### config.mk
export PLATFORM = asap7
export DESIGN_NAME = updown_counter_n
export DESIGN_NICKNAME = d
export VERILOG_FILES = /design/src/rtl/cadr_cnt_pkg.sv /design/src/rtl/updown_counter_tc.sv /design/src/rtl/updown_counter_n.sv
export SDC_FILE = /design/constraint.sdc
export NUM_CORES = 1
export LEC_CHECK = 0
export ABC_AREA = 1
export BUFFER_PORTS_ARGS = -buffer_cell BUFx3_ASAP7_75t_R
export CAP_MARGIN = 0
export CORE_MARGIN = 1.2
export CORE_UTILIZATION = 50
export CORNER = WC
export CTS_CLUSTER_SIZE = 30
export DETAILED_ROUTE_END_ITERATION = 10
export PLACE_DENSITY_LB_ADDON = 0.08
export SLEW_MARGIN = 10
export SYNTH_ARGS = -nofsm -noshare
export SYNTH_HDL_FRONTEND = slang
export SYNTH_SLANG_ARGS = --single-unit
### constraint.sdc
# times in ps, capacitances in fF
create_clock -name clk -period 540 [get_ports clk]
set_clock_uncertainty 15 [all_clocks]
set_input_delay 27 -clock clk [delete_from_list [all_inputs] [get_ports clk]]
set_output_delay 27 -clock clk [all_outputs]
set_load 3 [all_outputs]
### src/rtl/cadr_cnt_pkg.sv
// Shared constants for the CADR up/down counter family.
package cadr_cnt_pkg;

    localparam logic CNT_UP = 1'b1;
    localparam logic CNT_DN = 1'b0;

    localparam int DEFAULT_WIDTH = 4;

endpackage

### src/rtl/updown_counter_tc.sv
// Terminal-count detect: end-of-range flag and S169-style active-low carry/borrow.
module updown_counter_tc
    import cadr_cnt_pkg::*;
#(
    parameter int WIDTH = DEFAULT_WIDTH
) (
    input  logic [WIDTH-1:0] cnt,
    input  logic [WIDTH-1:0] max,
    input  logic             up_dn,
    input  logic             enb_t_n,
    output logic             at_end,
    output logic             co_n
);

    // Counting up, anything at or above max (a load can overshoot) is terminal.
    assign at_end = (up_dn == CNT_UP) ? (cnt >= max) : (cnt == '0);
    assign co_n   = ~(at_end & ~enb_t_n);

endmodule

### src/rtl/updown_counter_n.sv
// N-bit cascadable up/down counter with programmable terminal value and wrap pulse.
// Define UDCNT_SAT_EN to add the sat_n port and saturating end-of-range behaviour.
module updown_counter_n
    import cadr_cnt_pkg::*;
#(
    parameter int               WIDTH     = DEFAULT_WIDTH,
    parameter logic [WIDTH-1:0] RESET_MAX = '1
) (
    input  logic             clk,
    input  logic             reset_n,
    input  logic [WIDTH-1:0] i,
    input  logic             load_n,
    input  logic [WIDTH-1:0] limit,
    input  logic             limit_ld_n,
    input  logic             enb_p_n,
    input  logic             enb_t_n,
    input  logic             up_dn,
`ifdef UDCNT_SAT_EN
    input  logic             sat_n,
`endif
    output logic [WIDTH-1:0] o,
    output logic             co_n,
    output logic             wrap
);

    logic [WIDTH-1:0] max;
    logic [WIDTH-1:0] o_nxt;
    logic             wrap_nxt;
    logic             at_end;
    logic             sat;

`ifdef UDCNT_SAT_EN
    assign sat = ~sat_n;
`else
    assign sat = 1'b0;
`endif

    updown_counter_tc #(.WIDTH(WIDTH)) u_tc (
        .cnt     (o),
        .max     (max),
        .up_dn   (up_dn),
        .enb_t_n (enb_t_n),
        .at_end  (at_end),
        .co_n    (co_n)
    );

    always_comb begin
        o_nxt    = o;
        wrap_nxt = 1'b0;
        if (!load_n) begin
            o_nxt = i;
        end else if (!enb_p_n && !enb_t_n) begin
            if (!at_end) begin
                o_nxt = (up_dn == CNT_UP) ? o + 1'b1 : o - 1'b1;
            end else if (sat) begin
                o_nxt = (up_dn == CNT_UP) ? max : '0;
            end else begin
                o_nxt    = (up_dn == CNT_UP) ? '0 : max;
                wrap_nxt = 1'b1;
            end
        end
    end

    always_ff @(posedge clk or negedge reset_n) begin
        if (!reset_n) begin
            o    <= '0;
            max  <= RESET_MAX;
            wrap <= 1'b0;
        end else begin
            o    <= o_nxt;
            wrap <= wrap_nxt;
            // A count on the same edge already used the old max via at_end.
            if (!limit_ld_n) max <= limit;
        end
    end

endmodule

Yosys cells after proc, flatten, opt, wreduce, memory -nomap -nowiden
Index checks and enable logic that the tools add are counted. W data, S select, Z words.

Bits in registers: 9. Input port bits: 15. Output and inout bits: 6. Word-level logic and storage cells: 23.

$add $sub $neg: 2. Magnitude comparators: 1. Eq/ne operators: 1. Multiplexer cells: 9. Bitwise gates (word level): 3. Reduce and logical (&&, ||, !) cells: 4.

Operator list (number): $mux W4 (5); $add A4 B1 Y4 const B (1); $ge A4 B4 Y1 (1); $logic_not A4 Y1 (1); $mux W1 (4); $sub A4 B1 Y4 const B (1); $logic_not A1 Y1 (2); $ne A2 B1 Y1 const B (1); $not A1 Y1 (2); $and A1 B1 Y1 (1); $logic_and A1 B1 Y1 (1).

Logic depth before layout (Yosys ltp)
Gate-level depths: netlist of the first run.

Word-level depth: 5. Mapped depth: 7. Gate-level depth less buffers: 7.

Hierarchy
A second synthesis of the first run with hierarchy kept.

Cells, all modules: 94. Area, all modules: 11.241 um2.

Modules (own cells, without submodules): updown_counter_n (times used 1, cells each 72, area each 9.098 um2, sequential area each 3.412 um2); updown_counter_tc (times used 1, cells each 22, area each 2.143 um2, sequential area each 0.000 um2).

Worst setup path after synthesis of the first run
Ideal clock, no wire load.

Path type: flip-flop to output port. Start: reg o[0]. End: out co_n. Arrival: 334.2 ps. Data required time: 498.0 ps. Path slack: 163.8 ps. Cell stages (with the launch flop): 6. Buffers on the path: 0. Cell sequence: DFFASRHQNx1 > INVx2 > NOR2x1 > AND3x1 > AOI21x1 > OR2x4.

Longest elaborated chain between the ends: 4. Elaborated cells between the ends (all ways): 5. Those cells by class: order compare: 1; mux: 1; bitwise: 2; reduce/logical: 1.

RTL lines: start, declared (line updown_counter_n.sv:21) `output logic [WIDTH-1:0] o,`; start signal, assigned (line updown_counter_n.sv:70) `o <= o_nxt;`; $ge A4 B4 Y1 or $logic_not A4 Y1 (tied branches) (line updown_counter_tc.sv:16) `assign at_end = (up_dn == CNT_UP) ? (cnt >= max) : (cnt == '0);`; $mux W1 * (line updown_counter_tc.sv:16); $and A1 B1 Y1 * (line updown_counter_tc.sv:17) `assign co_n = ~(at_end & ~enb_t_n);`; $not A1 Y1 * (line updown_counter_tc.sv:17); end, declared (line updown_counter_n.sv:22) `output logic co_n,`.

Mark *: on every way between the ends. The rest lies on a longest branch, timed or not.

Worst setup path after layout of the first run
Start: reg max[3]. End: out co_n.

Longest elaborated chain between the ends: 4.

RTL lines: start, declared (line updown_counter_n.sv:26) `logic [WIDTH-1:0] max;`; start signal, assigned (line updown_counter_n.sv:73) `if (!limit_ld_n) max <= limit;`; $ge A4 B4 Y1 (line updown_counter_tc.sv:16); $mux W1 (line updown_counter_tc.sv:16); $and A1 B1 Y1 (line updown_counter_tc.sv:17); $not A1 Y1 (line updown_counter_tc.sv:17).

No other way between the ends.

==> results.md, run 1 <==
* CP peak stage delay at between 100 and 150 ps
* Ant. Diodes at 0
* CP Launch Type: flip-flop
* Slew margin rel. at 65.3%
* Clock share of power at a little under a quarter
* Chip width at 7.05 µm
* Port Buffers at 20
* Most common cell on crit path: AOI21x1
* Setup tns final at 0 ps
* Pre-CTS setup slack at roughly 120 ps
* Layer with the highest usage: M2
* First-pass GRT wire length at 342 µm
* Largest fanout on the critical path at 6
* Initial DRT Pass Iterations at 2
* Placed cell count at 143
* Adder-Cell Fraction of Synth Area at 1.89%
* Via density at just over 5
* HPWL after detailed placement at 159 µm
* Leakage power at 0.143 µW
* CP required at approximately 500 ps
* Clock sink count at 9
* Setup ws final at ~55 ps
* Mapped Area at 10.8 µm²
* Vias in the first global route at around 860
* Clock slew at reported path FFs at 31 ps
* Fill cells at roughly 110
* Failing checks: hold timing
* Status: finished with violations
* CTS max path bufs at 2
* Maximum capacitance violations at 0
* Logic gate share of total power at between 40% and 50%
* Clock Latency Late Sink at 58 ps
* Peak VDD IR at between 2000 and 2500 µV
* CTS buffer count at 3
* Initial core utilization at between 50% and 60%
* Largest delay contributor family on the critical path: flip-flops
* Synth Register Bits at 9
* Crit path max-delay cell type: DFFASRHQNx1
* Row cnt at 16
* Nets@finish at between 100 and 150
* CTS tree: built
* Final core occ at roughly 76%
* # hold bufs at CTS at 14
* Antenna Nets Post-Route at 0
* Setup crit end kind: output port
* Sequential share of the synthesized area at approximately a third
* RSZ-0062 raised after global routing: false
* Arrival time worst endpoint at ~440 ps
* CP Cell Sequence: INVx1, NOR2x1, AOI21x1, OAI21x1, AOI21x1, OR2x4, BUFx3
* Grt M2 use at 10.5%
* I/O pin cnt at 21
* Drt total wl at just under 200 µm
* Share of cells above drive strength 1 at about two fifths
* Commonest non-fill, non-tap cell in the layout: BUFx3
* Synth-to-layout area growth at 38.5%
* Final Max Slew Viols at 0
* Setup CP Type: reg2out
* Syn_area_per_cell at roughly 0.13 µm²
* Worst slew pin tran at 111 ps
* Ys Warns at 1
* Post-Synthesis Cells at 86
* Simple-gate area share of the yosys netlist at approximately 22%
* Largest net degree at the start of global routing at 10
* XOR/XNOR share of the synthesized area at between 9 and 10%
* Routed WL per cell at roughly 1.2 µm
* DRC viols at 0
* Main combinational cell family by area after synthesis: compound AO/OA/AOI/OAI gates
* Sequential Power Share at between 20 and 30%
* GRT M3 Usage at a little over a tenth
* Compound-gate portion of the synthesized area at 25.3%
* Most frequent cells in the layout: BUFx3 (20), BUFx2 (17), NAND2x1 (14), INVx1 (11)
* Htree depth at 1
* Setup violators final at 0
* GR Overflow Total at 0
* Non-Filler Instances at 161
* Sw Pwr at 27.4 µW
* Final Cycle Share at between 80% and 90%
* Hold_ws at -0.681 ps
* Flop2flop setup slack at between 150 and 200 ps
* Int Power at roughly 44 µW
* Switch share at about two fifths
* Die area at between 40 and 50 µm²
* Via Count at ~830
* Final hold violation count at 1
* Highest clock rate at 2.06 GHz
* Gr usage total at 5.27%
* Postcts setup bufs at 0
* M4 Use GR at about 2.1%
* Die Height at a little over 7 µm
* Clk root buf: BUFx2
* PD cells at 4740 mW/mm²
* Yosys cell types at 22
* Core Region at slightly below 20 µm²
* Minimum clock period at slightly below 500 ps
* Bufs and invs on worst path at 2
* Resized Gates After CTS at 0
* GP Congestion at ~0.48
* DR iter-0 viols at 7
* Hold Crit Class: in2reg
==> final cells by class <==
cell class              instances  area, µm²  area share (%)
repair buffers                 34       2.77            18.5
clock buffers                   4      0.423            2.82
flip-flops and latches          9       3.41            22.8
inverters                      15      0.758            5.06
well taps                      32      0.933            6.23
multi-input cells              58       6.30            42.0
tie cells                       9      0.394            2.63
==> path summary, 6_finish.rpt <==
check / start / to / depth (start not counted)
hold / removal: load_n / o[0] / 4
setup reg to reg: max[3] / o[3] / 7
max in group asynchronous: reset_n / max[0] / 4
hold reg to reg: max[0] / o[0] / 3
min in group asynchronous: reset_n / o[1] / 4
setup / recovery: max[3] / co_n / 7
==> power groups by stage <==
stage / Clock [µW] / Sequential, µW / Combinational, µW
floorplan: 0 / 19.4 / 28.2
global placement: 0 / 20.6 / 32.8
detailed placement: 0 / 20.7 / 33.0
CTS: 16.3 / 20.4 / 34.7
global route: 16.9 / 20.7 / 36.4
finish: 16.2 / 20.3 / 34.5
==> state kept, by name (all words and copies together) (netlist names) <==
name / cells
wrap: 1
o: 4
max: 4
==> cell families (layout without fill, tap and decap cells) <==
kind of cell | Yosys count | count (layout)
and+or+nand+nor | 26 | 26
AOI/OAI and AO/OA | 25 | 25
buffers and inverters | 18 | 53
DFF | 9 | 9
xor gates and xnor gates | 6 | 6
adders and majority gates | 1 | 1
other | 1 | 9
==> worst reg2reg max path, stage by stage (launching register included) <==
cell	delay, ps
DFFASRHQNx1	125
INVx1	42
NOR2x1	26
AOI21x1	29
OAI21x1	21
AOI21x1	51
AOI21x1	28
OAI21x1	20
==> stage by stage <==
step                total power, µW  area (µm²)  hold slack [ps]
finish                         71.1        15.0           -0.681
detailed placement             53.7        13.5             11.5
global placement               53.4        13.5             11.2
global route                   74.0        15.0            0.312
floorplan                      47.6        11.2            -30.8
CTS                            71.4        15.0            0.367
==> synthesized netlist by cell type <==
master / number / share of area (%)
BUFx3: 1 / 0.81
XNOR2x2: 2 / 3.0
AO21x1: 4 / 3.2
INVx2: 3 / 1.6
OAI21x1: 9 / 9.7
AOI21x1: 8 / 8.6
AND3x1: 1 / 0.81
OA21x2: 4 / 3.8
NOR2x1: 8 / 6.5
OR4x1: 1 / 0.94
XNOR2x1: 1 / 1.6
AND2x4: 1 / 1.3
TIEHIx1: 1 / 0.40
OR2x4: 1 / 1.1
INVx5: 1 / 0.94
BUFx6f: 1 / 1.3
FAx1: 1 / 1.9
XOR2x2: 3 / 4.4
DFFASRHQNx1: 9 / 32
NAND2x1: 14 / 11
INVx1: 11 / 4.4
BUFx2: 1 / 0.67
==> per-layer routing <==
metal / part of all wire (%) / vias to the layer above / wire length (µm)
M3: 47 / 44 / 93
M5: 6.1 / 0 / 12
M2: 37 / 430 / 72
M7: 0 / - / 0
M6: 0 / 0 / 0
M4: 9.7 / 12 / 19
M1: - / 339 / -
Power figures use the tool's default switching activity.
==> run 2: changes to the inputs <==
--- a/config.mk
+++ b/config.mk
@@ -14,6 +14,7 @@
 export CTS_CLUSTER_SIZE = 30
 export DETAILED_ROUTE_END_ITERATION = 10
 export PLACE_DENSITY_LB_ADDON = 0.08
+export REMOVE_ABC_BUFFERS = 1
 export SLEW_MARGIN = 10
 export SYNTH_ARGS = -nofsm -noshare
 export SYNTH_HDL_FRONTEND = slang
==> run 2 against run 1 <==
  * The flow now finishes without violations
  * Design area grew 1.5%
  * Flip-flop and latch count is the same
  * Non-clock buffer count grew 3
  * Count of clock-buffer cells in the layout is the same
  * Fmax shrank 1.3%
  * Final cell count grew 1.9%
  * Global-route usage grew 0.37 points
  * Clock power is essentially flat
==> results.md, run 2 (synthesis gave the netlist of run 1 again) <==
* Via Count at 858
* DR iter-0 viols at 9
* Arrival time worst endpoint at ~450 ps
* Sequential standard cell area at around 3.4 µm²
* Antenna Nets Post-Route at 0
* Final Cycle Share at around 91%
* PD cells at 4720 mW/mm²
* Largest regs: max: 4 flops, o: 4 flops, wrap: 1 flops
* Worst slew pin tran at 112 ps
* Most common cell on crit path: AOI21x1
* CTS tree: built
* Core Region at 19.8 µm²
* CP required at roughly 500 ps
* RSZ-0062 raised after global routing: false
* Multi-input gate area at roughly 6.3 µm²
* Htree depth at 1
* GP Congestion at 0.472
* Row cnt at 16
* Final core occ at 76.7%
* Switch share at 38.8%
* Clock share of power at between 20 and 25%
* Gr usage total at 5.64%
* Initial DRT Pass Iterations at 2
* Maximum capacitance violations at 0
* Clock slew at reported path FFs at 31 ps
* Largest net degree at the start of global routing at 10
* Crit path max-delay cell type: DFFASRHQNx1
* Int Power at 43.8 µW
* Nets@finish at 149
* Status: completed
* Routed WL per cell at ~1.3 µm
* Setup CP Type: reg2out
* Synth-to-layout area growth at 40.6%
* Sequential Power Share at approximately 28%
* Chip width at between 7 and 8 µm
* Hold_ws at around 0.34 ps
* Vias in the first global route at 845
* Largest delay contributor family on the critical path: flip-flops
* Setup crit end kind: output port
* Peak VDD IR at 2180 µV
* Die area at slightly below 50 µm²
* Drt total wl at ~210 µm
* Clock Latency Late Sink at 58 ps
* Final hold violation count at 0
* Share of cells above drive strength 1 at between 40% and 50%
* Hold Crit Class: in2reg
* Bufs and invs on worst path at 2
* Setup tns final at 0 ps
* First-pass GRT wire length at 363 µm
* CP Launch Type: flip-flop
* Final Max Slew Viols at 0
* CP peak stage delay at 124 ps
* DRC viols at 0
* Slew margin rel. at 64.9%
* Highest clock rate at roughly 2.0 GHz
* CTS buffer count at 3
* Largest fanout on the critical path at 6
* Setup violators final at 0
* Die Height at around 7 µm
* I/O pin cnt at 21
* Fill cells at approximately 120
* Logic gate share of total power at 48.8%
* Clock sink count at 9
* Port Buffers at 20
* GR Overflow Total at 0
* Sw Pwr at between 20 and 30 µW
* Leakage power at approximately 0.15 µW
* Via density at about 5.2
* Most frequent cells in the layout: BUFx2 (20), BUFx3 (20), NAND2x1 (14), INVx1 (11)
* Initial core utilization at between 50 and 60%
* HPWL after detailed placement at ~160 µm
* Post-route cell area at between 15 and 20 µm²
* Ant. Diodes at 0
* Post-place instance area at about 14 µm²
* Minimum clock period at slightly below 500 ps
* Clk root buf: BUFx2
* CP Cell Sequence: INVx1, NOR2x1, AOI21x1, OAI21x1, AOI21x1, OR2x4, BUFx3
* CTS max path bufs at 2
-- run 2: worst min-delay path, stage by stage --
cell and delay, ps:
BUFx3 28, OAI21x1 15, AOI21x1 15, OAI21x1 13
-- run 2: metal layers --
layer,vias up,global-route usage (%),share of wire (%),routed length [µm]
M3,54,10.8,48,100
M5,0,3.16,5.7,12
M2,447,11.5,36,75
M6,0,0,0,0
M4,12,2.33,10,21
M1,345,-,-,-
M7,-,0,0,0
-- run 2: timing repair --
action | 4_1_cts | 5_1_grt
setup buffers | 0 | 0
setup endpoints to repair | 0 | 0
gates resized for setup | 0 | 0
hold buffers | 17 | 0
hold endpoints to repair | 17 | 0
-- run 2: worst paths after layout --
path,startpoint,endpoint,slack [ps],depth (start not counted)
max,max[3],co_n,49,7
min,load_n,o[0],0.3,4
max reg2reg,max[3],o[2],147,7
min reg2reg,max[0],o[0],106,3
max in group asynchronous,reset_n,max[0],440,4
min in group asynchronous,reset_n,o[1],19,4
-- run 2: power by group through the flow --
stage / Sequential [µW] / Clock, µW / Combinational, µW
after floorplan: 20.2 / 0 / 25.7
after global placement: 20.7 / 0 / 32.8
after detailed placement: 20.7 / 0 / 33.1
after CTS: 20.4 / 16.5 / 35.1
after global routing: 20.6 / 17.1 / 36.9
final: 20.3 / 16.4 / 35.0
-- run 2: per-stage QoR --
step / setup WS [ps] / std cells / total power [µW]
floorplan: 163 / 91 / 45.9
global placement: 125 / 143 / 53.5
detailed placement: 121 / 143 / 53.8
CTS: 49.7 / 164 / 71.9
global route: 28.2 / 164 / 74.6
finish: 48.9 / 164 / 71.7
-- run 2: area by class of cell --
class / count / share of cell area (%)
Multi-Input combinational cell: 58 / 41.4
Tie cell: 9 / 2.59
Timing Repair Buffer: 37 / 19.7
Inverter: 15 / 4.99
Tap cell: 32 / 6.14
Sequential cell: 9 / 22.4
Clock buffer: 4 / 2.78
==> run 3: changes to the inputs <==
--- a/config.mk
+++ b/config.mk
@@ -13,7 +13,8 @@
 export CORNER = WC
 export CTS_CLUSTER_SIZE = 30
 export DETAILED_ROUTE_END_ITERATION = 10
-export PLACE_DENSITY_LB_ADDON = 0.08
+export MAX_ROUTING_LAYER = M5
+export PLACE_DENSITY = 0.8
 export REMOVE_ABC_BUFFERS = 1
 export SLEW_MARGIN = 10
 export SYNTH_ARGS = -nofsm -noshare
==> run 3 against run 2 <==
  * Sequential share of layout area rose by 0.44 points
  * Worst setup slack improved by 3.8 ps
  * Largest power group unchanged
  * The flow now finishes with violations (hold timing)
  * Count of clock-buffer cells in the layout did not move
  * Core utilization fell by 1.5 points
==> results.md, run 3 (synthesis gave the netlist of run 1 again) <==
* CTS max path bufs at 2
* Post-route cell area at between 10 and 15 µm²
* Final Max Slew Viols at 0
* GP Congestion at between 0.5 and 0.6
* Final hold violation count at 1
* Highest Signal Layer: M5
* Antenna Nets Post-Route at 0
* CTS buffer count at 3
* Chip width at 7.05 µm
* WL M2 at ~80 µm
* Largest net degree at the start of global routing at 10
* CP required at roughly 500 ps
* First-pass GRT wire length at approximately 380 µm
* Gr usage total at 7.75%
* Drt total wl at 215 µm
* HPWL after detailed placement at 164 µm
* Setup violators final at 0
* Htree depth at 1
* Initial DRT Pass Iterations at 3
* Peak VDD IR at 2170 µV
* Routed WL per cell at 1.34 µm
* Hold_ws at -0.414 ps
* Clk root buf: BUFx2
* DR iter-0 viols at 7
* Share of cells above drive strength 1 at about two fifths
* Setup crit end kind: output port
* M4 wire len at around 11 µm
* Post-place instance area at around 14 µm²
* Failing checks: hold timing
* Maximum capacitance violations at 0
* Via density at 5.27
* Largest regs: max: 4 flops, o: 4 flops, wrap: 1 flops
* Largest fanout on the critical path at 6
* WL M3 at approximately 110 µm
* DRC viols at 0
* Ant. Diodes at 0
* Vias in the first global route at 860
* Clock Latency Late Sink at between 50 and 60 ps
* RSZ-0062 raised after global routing: false
* Minimum clock period at around 500 ps
* Clock slew at reported path FFs at approximately 33 ps
* Row cnt at 16
* Core Region at between 15 and 20 µm²
* Hold Crit Class: in2reg
* Setup CP Type: reg2out
* Slew margin rel. at about 65%
* CTS tree: built
* Clock sink count at 9
* Die Height at between 7 and 8 µm
* Die area at slightly below 50 µm²
* Synth-to-layout area growth at 37.9%
* Pre-CTS setup slack at approximately 120 ps
* Highest clock rate at 2.05 GHz
* PD cells at roughly 4800 mW/mm²
* Port Buffers at 20
* Worst slew pin tran at around 110 ps
* Arrival time worst endpoint at approximately 450 ps
* Setup tns final at 0 ps
* Commonest non-fill, non-tap cell in the layout: BUFx3
* CP Launch Type: flip-flop
* Nets@finish at around 150
* Via Count at 843
* GR Overflow Total at 0
* Final Cycle Share at roughly 90%
* Setup ws final at 52.7 ps
* I/O pin cnt at 21
* Postcts setup bufs at 0
* Initial core utilization at between 50% and 60%
* Most frequent cells in the layout: BUFx3 (20), BUFx2 (16), NAND2x1 (14), INVx1 (11)
* Leakage power at between 0.1 and 0.15 µW
* Status: finished with violations
==> run 3: cell types whose count changed in the layout (fill, tap and decap cells not counted) <==
| cell | change |
|---|---|
| BUFx2 | -4 |
==> run 3: metal layers <==
| metal | global-route usage (%) | up-vias |
|---|---|---|
| M6 | - | 0 |
| M7 | - | - |
| M3 | 11.6 | 37 |
| M2 | 12.6 | 448 |
| M4 | 1.75 | 19 |
| M5 | 3.16 | 0 |
| M1 | - | 339 |
==> run 3: report_power, final <==
group	switching, µW	internal [µW]
combinational	17.4	17.2
clock	5.85	10.5
sequential	4.48	15.8
==> run 3: cell type report <==
type / instances / area, µm²
inverter: 15 / 0.758
tap: 32 / 0.933
fill: 118 / 4.91
sequential: 9 / 3.41
tie: 9 / 0.394
clock buffer: 4 / 0.423
multi-input combinational: 58 / 6.30
timing repair buffer: 33 / 2.70
==> run 3: what timing repair did <==
item,in CTS,in global routing
hold buffers,12,1
gates resized for setup,0,0
endpoints found under the hold margin,14,1
==> run 3: worst paths after layout <==
| check | from | slack (ps) | to | depth (start not counted) |
|---|---|---|---|---|
| hold / removal | i[1] | -0.4 | o[1] | 4 |
| hold reg to reg | max[0] | 104 | o[0] | 3 |
| setup / recovery | max[3] | 53 | co_n | 7 |
| max in group asynchronous | reset_n | 442 | max[0] | 4 |
| setup reg to reg | max[3] | 150 | o[2] | 7 |
| min in group asynchronous | reset_n | 17 | o[0] | 4 |
==> run 3: stage by stage <==
| stage | utilization (%) | cells | total power (µW) | hold WS, ps |
|---|---|---|---|---|
| 6_report | 75.2 | 160 | 71.3 | -0.414 |
| 3_3_place_gp | 68.3 | 143 | 53.4 | 11.7 |
| 4_1_cts | 74.9 | 159 | 71.4 | 0.436 |
| 2_1_floorplan | - | 91 | 45.9 | -30.8 |
| 5_1_grt | 75.2 | 160 | 74.5 | 1.06 |
| 3_5_place_dp | 68.3 | 143 | 53.8 | 11.9 |
==> run 3: worst max-delay path, stage by stage (launching register included) <==
cell	delay [ps]
DFFASRHQNx1	125
INVx1	42
NOR2x1	26
AOI21x1	29
OAI21x1	21
AOI21x1	51
OR2x4	59
BUFx3	30
